$ cat config.mk
export PLATFORM = asap7
export DESIGN_NAME = reg_file_arb
export DESIGN_NICKNAME = d
export VERILOG_FILES = /design/src/rtl/reg_file_arb.sv
export SDC_FILE = /design/constraint.sdc
export NUM_CORES = 1
export LEC_CHECK = 0
export BUFFER_PORTS_ARGS = -buffer_cell BUFx3_ASAP7_75t_R
export CAP_MARGIN = 20
export CORE_ASPECT_RATIO = 0.9
export CORE_UTILIZATION = 50
export CORNER = WC
export CTS_BUF_LIST = BUFx4_ASAP7_75t_R
export DETAILED_ROUTE_END_ITERATION = 12
export PLACE_DENSITY = 0.84
export SYNTH_ARGS = -nofsm -noshare
export SYNTH_HDL_FRONTEND = slang
export SYNTH_SLANG_ARGS = --single-unit
$ cat constraint.sdc
# times in ps, capacitances in fF
create_clock -name clk -period 765 [get_ports clk]
set_clock_uncertainty 20 [all_clocks]
set_input_delay 114.75 -clock clk [delete_from_list [all_inputs] [get_ports clk]]
set_output_delay 114.75 -clock clk [all_outputs]
set_load 10 [all_outputs]
$ cat src/rtl/reg_file_arb.sv
// reg_file_arb: two-requester round-robin arbiter in front of a single-port
// register file. One transaction in flight at a time: IDLE -> ISSUE -> WAIT -> RESP.
//
// Optional feature: define REG_FILE_ARB_TIMEOUT_EN to enable a WAIT-state timeout.
// After TIMEOUT_CYC cycles in WAIT without rf_ack the requester gets a response
// with m_rd_data = 0 and m_err = all ones.
//
// state | meaning
// IDLE  | no transaction, arbitrate on m_req
// ISSUE | rf_req high for one cycle with the captured fields
// WAIT  | waiting for rf_ack (or for the timeout, when enabled)
// RESP  | m_ack pulse to the winner, response data valid
module reg_file_arb #(
  parameter int ADDR_W      = 32,
  parameter int DATA_W      = 32,
  parameter int ERR_W       = 8,
  parameter int TIMEOUT_CYC = 16
) (
  input  logic                clk,
  input  logic                rst,
  input  logic [1:0]          m_req,
  input  logic [1:0]          m_wr,
  input  logic [2*ADDR_W-1:0] m_addr,
  input  logic [2*DATA_W-1:0] m_wr_data,
  output logic [1:0]          m_gnt,
  output logic [1:0]          m_ack,
  output logic [DATA_W-1:0]   m_rd_data,
  output logic [ERR_W-1:0]    m_err,
  output logic                rf_req,
  output logic                rf_wr,
  output logic [ADDR_W-1:0]   rf_addr,
  output logic [DATA_W-1:0]   rf_wr_data,
  input  logic [DATA_W-1:0]   rf_rd_data,
  input  logic                rf_ack,
  input  logic [ERR_W-1:0]    rf_err,
  output logic                busy
);

  typedef enum logic [1:0] {IDLE, ISSUE, WAIT, RESP} state_t;

  state_t state, state_nx;
  logic   rr_ptr;
  logic   winner;
  logic   win_nx;
  logic   timeout;

`ifdef REG_FILE_ARB_TIMEOUT_EN
  localparam int CNT_W = $clog2(TIMEOUT_CYC) + 1;
  logic [CNT_W-1:0] to_cnt;

  // Counts cycles spent in WAIT; zeroed during ISSUE so it starts at 0 on entry.
  always_ff @(posedge clk) begin
    if (rst) begin
      to_cnt <= '0;
    end else if (state == ISSUE) begin
      to_cnt <= '0;
    end else if (state == WAIT) begin
      to_cnt <= to_cnt + 1'b1;
    end
  end

  assign timeout = (state == WAIT) && (to_cnt == CNT_W'(TIMEOUT_CYC - 1));
`else
  assign timeout = 1'b0;
`endif

  // Winner selection: a lone requester wins, otherwise rr_ptr decides.
  always_comb begin
    win_nx = rr_ptr;
    if (m_req == 2'b01) win_nx = 1'b0;
    else if (m_req == 2'b10) win_nx = 1'b1;
  end

  // State register.
  always_ff @(posedge clk) begin
    if (rst) state <= IDLE;
    else     state <= state_nx;
  end

  // Next-state logic; rf_ack only matters in WAIT.
  always_comb begin
    state_nx = state;
    case (state)
      IDLE:    if (|m_req) state_nx = ISSUE;
      ISSUE:   state_nx = WAIT;
      WAIT:    if (rf_ack || timeout) state_nx = RESP;
      RESP:    state_nx = IDLE;
      default: state_nx = IDLE;
    endcase
  end

  // Datapath: capture request at grant, capture response leaving WAIT, advance rr_ptr after RESP.
  always_ff @(posedge clk) begin
    if (rst) begin
      rr_ptr     <= 1'b0;
      winner     <= 1'b0;
      m_gnt      <= 2'b00;
      rf_wr      <= 1'b0;
      rf_addr    <= '0;
      rf_wr_data <= '0;
      m_rd_data  <= '0;
      m_err      <= '0;
    end else begin
      m_gnt <= 2'b00;
      if (state == IDLE && |m_req) begin
        winner     <= win_nx;
        m_gnt      <= win_nx ? 2'b10 : 2'b01;
        rf_wr      <= m_wr[win_nx];
        rf_addr    <= win_nx ? m_addr[2*ADDR_W-1:ADDR_W] : m_addr[ADDR_W-1:0];
        rf_wr_data <= win_nx ? m_wr_data[2*DATA_W-1:DATA_W] : m_wr_data[DATA_W-1:0];
      end
      if (state == WAIT) begin
        if (rf_ack) begin
          m_rd_data <= rf_wr ? '0 : rf_rd_data;
          m_err     <= rf_err;
        end else if (timeout) begin
          m_rd_data <= '0;
          m_err     <= '1;
        end
      end
      if (state == RESP) rr_ptr <= ~winner;
    end
  end

  assign rf_req = (state == ISSUE);
  assign busy   = (state != IDLE);
  assign m_ack  = (state == RESP) ? (winner ? 2'b10 : 2'b01) : 2'b00;

endmodule

==> qor.txt, run 1 <==
Seq cells post-synth: 111
Crit Reg-Reg Startpoint: state[1]
global-route wire length before repair: 3019 um
post-cts resize count: 0
FF-to-FF End: rf_addr[10]
worst setup path start: state[1]
fin. max-slew vios: 0
CTS root buf: BUFx4
crit end category: register
Routed WL: 1958 um
DR iter-0 viols: 202
sequential share of the synthesized area: 40.42%
top cells by area, synth: DFFHQNx1 (40%), OR3x1 (15%), AND4x1 (8.3%), NAND2x1 (7.2%), INVx1 (6.4%)
CP peak stage delay: 126 ps
clock sinks: 111
FP Rows: 44
Hold Buf Count CTS: 0
fin crit share: 73.09%
most frequent cells in the layout: BUFx3 (287), OR3x1 (134), INVx1 (116)
worst r2r path cells: 5
Critical Path RT: 822 ps
Port-buffer cells: 285
vias in the first global route: 6326
cell area after synthesis: 80.09 um^2
Die Wd: 15.34 um
average size of a mapped cell: 0.1161 um^2
DRC errors left: 0
worst-path fanout max: 45
peak supply drop: 1.436 mV
CTS buffer count: 9
total setup buffers inserted after CTS: 0
CTS tree: built
Pleak: 1.415 uW
Setup WS pre-CTS: 209.5 ps
vias per inst: 6.511
drt wl/cell: 1.920 um
measured slew at the worst slew-check pin: 244.9 ps
fmax: 1789 MHz
RSZ-0062 raised after global routing: false
gr ovfl total: 0
total track usage: 10.92%
worst hold path type: in2reg
Post-DP HPWL: 1471 um
Max-cap violations: 0
register area: 32.37 um^2
syn nets: 865
Final ANT Viol Nets: 0
Gate Count Post-Synth: 690
Synth Warn #: 1
First-pass DRT Iterations: 4
GPL Wtd Cong: 0.5676
Worst Setup EP: rf_addr[10]
Fillers: 848
share of layout cells above drive strength 1: 43.35%
largest net degree at the start of global routing: 63
final setup fails: 0
clk buf depth: 2
area taken by multi-input logic gates: 36.19 um^2
Final #Nets: 1102
num ports: 286
final hold vios: 0
Yosys top cell by area: DFFHQNx1
Clock Pin Slew Worst Setup and Hold Paths: 50 ps
die height: 14.01 um
CP Cell Sequence: NAND2x2 -> AO21x2 -> BUFx5 -> OR3x1 -> AND4x1
H-tree Lvls: 3
Worst-Skew Late Latency: 100 ps
PwrDens: 3802 mW/mm^2
slowest CP cell: DFFHQNx1
Die ar.: 214.9 um^2
most common cell after layout, fill and taps aside: BUFx3
Area growth, synth to finish: 30.00%
Core Area: 157.8 um^2
fin worst setup slack: 205.9 ps
CP Class: reg2reg
Initial Util: 50.75%
min Tclk post-route: 559.1 ps
setup TNS: 0 ps
Vias: 6641
WHS Path Cells: 3
post-synth top area share: 40.42%
Unique masters post-synth: 17
ant diodes: 0
Worst R2R Setup Slack: 206 ps
Final Core Density: 65.97%
outcome: finished, final reports clean
Startpoint Class: register
CP arrival: 616 ps
max-slew headroom at the worst pin: 23.47%
## power breakdown
part	switching (uW)	internal, uW
sequential	9.16	156
clock	48.0	21.4
combinational	98.2	61.9
## cell type report
class	instances	area share [%]
tap	88	2.465
clock inverter	7	0.8542
timing repair buffer	296	25.01
sequential	111	31.09
inverter	117	4.943
multi-input combinational	392	34.76
clock buffer	9	0.8822
## worst min-delay path by stage
stage | startpoint | endpoint
2_1_floorplan | rf_addr[31] | rf_addr[31]
3_3_place_gp | rf_wr_data[8] | rf_wr_data[8]
3_5_place_dp | rf_addr[28] | rf_addr[28]
4_1_cts | rst | m_gnt[1]
5_1_grt | rst | m_gnt[1]
6_report | rst | m_gnt[1]
## flip-flops by register name (all words and copies together), names as in the netlist
name        count
rf_wr_data     32
rr_ptr          1
winner          1
m_rd_data      32
rf_wr           1
m_gnt           2
rf_addr        32
state           2
m_err           8
## Yosys cell counts (all sizes together)
| cell | n |
|---|---|
| OR2 | 8 |
| MAJ | 2 |
| OA21 | 34 |
| AND3 | 34 |
| AO21 | 2 |
| AND4 | 65 |
| OA211 | 10 |
| OR3 | 134 |
| AND2 | 35 |
| BUF | 70 |
| NOR2 | 1 |
| DFFHQN | 111 |
| NAND2 | 67 |
| INV | 117 |
## worst max-delay path: cells and delay by family, from the launching register on
family / cells / cell delay (ps)
flops: 1 / 126
simple gates: 3 / 129
buf+inv: 1 / 123
compound gates: 1 / 116
## cell families (layout without fill, tap and decap cells)
kind of cell,Yosys count,count (layout),share of synthesized area [%]
DFF,111,111,40.42
adders and majority gates,2,2,0.3277
AOI/OAI and AO/OA,46,46,6.008
and+or+nand+nor,344,344,38.83
buffers and inverters,187,429,14.42
## metal layers
layer	vias to the layer above	GRT usage (%)	wire (um)	part of all wire, %
M1	2716	-	-	-
M2	3259	21.91	650	33
M3	477	19.14	833	43
M4	189	7.077	286	15
M5	0	6.237	187	9.6
M6	0	0	0	0
M7	-	0	0	0
## through the flow
stage          total power [uW]  area [um^2]  hold slack (ps)  std cells
2_1_floorplan             297.1        80.09            75.90        690
3_3_place_gp              331.6        102.3            78.54       1004
3_5_place_dp              332.2        102.3            78.50       1004
4_1_cts                   397.2        104.1            17.83       1020
5_1_grt                   407.2        104.1            14.80       1020
6_report                  395.9        104.1            21.58       1020
Note: power is estimated with default switching activity, not from simulation.
==> run 2, diff against run 1 <==
--- a/config.mk
+++ b/config.mk
@@ -8,11 +8,11 @@
 export BUFFER_PORTS_ARGS = -buffer_cell BUFx3_ASAP7_75t_R
 export CAP_MARGIN = 20
 export CORE_ASPECT_RATIO = 0.9
-export CORE_UTILIZATION = 50
+export CORE_UTILIZATION = 45
 export CORNER = WC
 export CTS_BUF_LIST = BUFx4_ASAP7_75t_R
 export DETAILED_ROUTE_END_ITERATION = 12
-export PLACE_DENSITY = 0.84
+export PLACE_DENSITY = 0.8
 export SYNTH_ARGS = -nofsm -noshare
 export SYNTH_HDL_FRONTEND = slang
 export SYNTH_SLANG_ARGS = --single-unit
==> constraint.sdc (replaced) <==
# times in ps, capacitances in fF
create_clock -name clk -period 489 [get_ports clk]
set_clock_uncertainty 20 [all_clocks]
set_input_delay 73.35 -clock clk [delete_from_list [all_inputs] [get_ports clk]]
set_output_delay 73.35 -clock clk [all_outputs]
set_load 10 [all_outputs]
==> run 2 against run 1 <==
Effect of this change:
- register-to-register slack worse by 160 ps
- clock power is 46% higher
- power up 56%
- clock-buffer cell count grew 2
- die area rose by 9.6%
- sequential cell count unchanged
- cell area rose by 2.9%
- critical path depth decreased by 2
- sequential power up 57%
- combinational power increased by 59%
- cell count is 4.4% higher
- worst hold slack worse by 14 ps
==> qor.txt, run 2 (synthesized netlist as in run 1, its figures left out) <==
fin. max-slew vios: 0
CP Cell Sequence: OR3x1 -> INVx1 -> BUFx3
H-tree Lvls: 3
share of layout cells above drive strength 1: 45.73%
die height: 14.66 um
CP arrival: 346 ps
num ports: 286
WHS Path Cells: 3
Critical Path RT: 396 ps
Port-buffer cells: 285
Startpoint Class: register
measured slew at the worst slew-check pin: 154.0 ps
CP peak stage delay: 124 ps
drt wl/cell: 1.943 um
registers with the most flip-flops: m_rd_data: 32 flops, rf_addr: 32 flops, rf_wr_data: 32 flops
Final ANT Viol Nets: 0
outcome: finished, final reports clean
final setup fails: 0
peak supply drop: 1.812 mV
CTS buffer count: 9
fin crit share: 89.78%
FF-to-FF End: rf_wr_data[5]
CP Class: reg2out
Pleak: 1.463 uW
most common cell after layout, fill and taps aside: BUFx3
CTS tree: built
Routed WL: 2069 um
Top delay family on crit path: flip-flops
Hold Buf Count CTS: 7
vias in the first global route: 6345
slowest CP cell: DFFHQNx1
max-slew headroom at the worst pin: 51.87%
Non-Filler Instances: 1065
gr ovfl total: 0
Initial Util: 46.11%
post-cts resize count: 0
Die Wd: 16.06 um
clk buf depth: 2
CTS root buf: BUFx4
ant diodes: 0
Crit Reg-Reg Startpoint: state[1]
Die ar.: 235.4 um^2
First-pass DRT Iterations: 4
vias per inst: 6.499
Worst-Skew Late Latency: 97 ps
worst-path fanout max: 7
most frequent cells in the layout: BUFx3 (289), OR3x1 (134), INVx1 (116)
Max-cap violations: 0
Post-DP HPWL: 1560 um
global-route wire length before repair: 3140 um
min Tclk post-route: 439.0 ps
worst hold path type: in2reg
clock sinks: 111
total setup buffers inserted after CTS: 0
Hold Crit Start: rf_rd_data[31]
Final #Nets: 1143
PwrDens: 5753 mW/mm^2
placed cell count: 1017
fin worst setup slack: 49.97 ps
Buf/Inv on CP: 2
largest net degree at the start of global routing: 72
DR iter-0 viols: 226
fmax: 2278 MHz
total track usage: 10.40%
Clock Pin Slew Worst Setup and Hold Paths: 45 ps
setup TNS: 0 ps
crit end category: output pin
GPL Wtd Cong: 0.5748
Setup WS pre-CTS: 62.82 ps
Vias: 6921
worst r2r path cells: 5
RSZ-0062 raised after global routing: false
Area growth, synth to finish: 33.81%
FP Rows: 46
Core Area: 173.7 um^2
Final Core Density: 61.69%
Worst R2R Setup Slack: 50 ps
final hold vios: 0
Endpoint, Worst Hold: m_rd_data[31]
DRC errors left: 0
## run 2: cell count changes in the layout (fill, tap and decap cells not counted), sizes merged
cell     delta
BUF        +43
CKINVDC     -1
INV         -1
## run 2: metal layers
metal | vias up | global-route usage (%) | wire length (um)
M2 | 3430 | 22.64 | 738
M3 | 500 | 17.86 | 889
M6 | 0 | 0 | 0
M7 | - | 0 | 0
M1 | 2798 | - | -
M5 | 0 | 6.070 | 182
M4 | 193 | 5.085 | 259
## run 2: how the worst max path moves through the flow
stage	from	endpoint	slack (ps)	depth (start not counted)
after floorplan	state[0]	rf_addr[10]	62	7
after global placement	state[1]	rf_addr[9]	67	5
after detailed placement	state[1]	rf_wr_data[18]	63	5
after CTS	state[0]	m_ack[1]	43	3
after global routing	state[1]	m_ack[0]	30	3
final	state[0]	m_ack[1]	50	3
## run 2: layout make-up
cell class,count,area (um^2)
clock buffer,11,1.123
inverter,117,5.161
sequential,111,32.37
tap,92,2.683
timing repair buffer,337,29.32
fill,966,66.54
multi-input combinational,392,36.19
clock inverter,5,0.3208
## run 2: stage by stage
stage | power [uW] | cell area, um^2 | hold slack (ps)
after floorplan | 464.3 | 80.09 | 63.51
after global placement | 520.3 | 103.4 | 78.59
after detailed placement | 521.1 | 103.4 | 78.35
after CTS | 617.2 | 105.3 | 0.02394
after global routing | 634.8 | 107.2 | 0.3438
final | 616.6 | 107.2 | 7.449
## run 2: worst reg2reg max path: cells and delay by family (launching register included)
kind | cells | stage delay (ps)
simple gates | 3 | 144
compound gates | 1 | 44
flops | 1 | 122
buf+inv | 1 | 88
## run 2: power by group
part	total (uW)	internal (uW)	switching [uW]
Sequential	259	244	15.1
Combinational	256	101	155
Clock	101	34.5	66.5
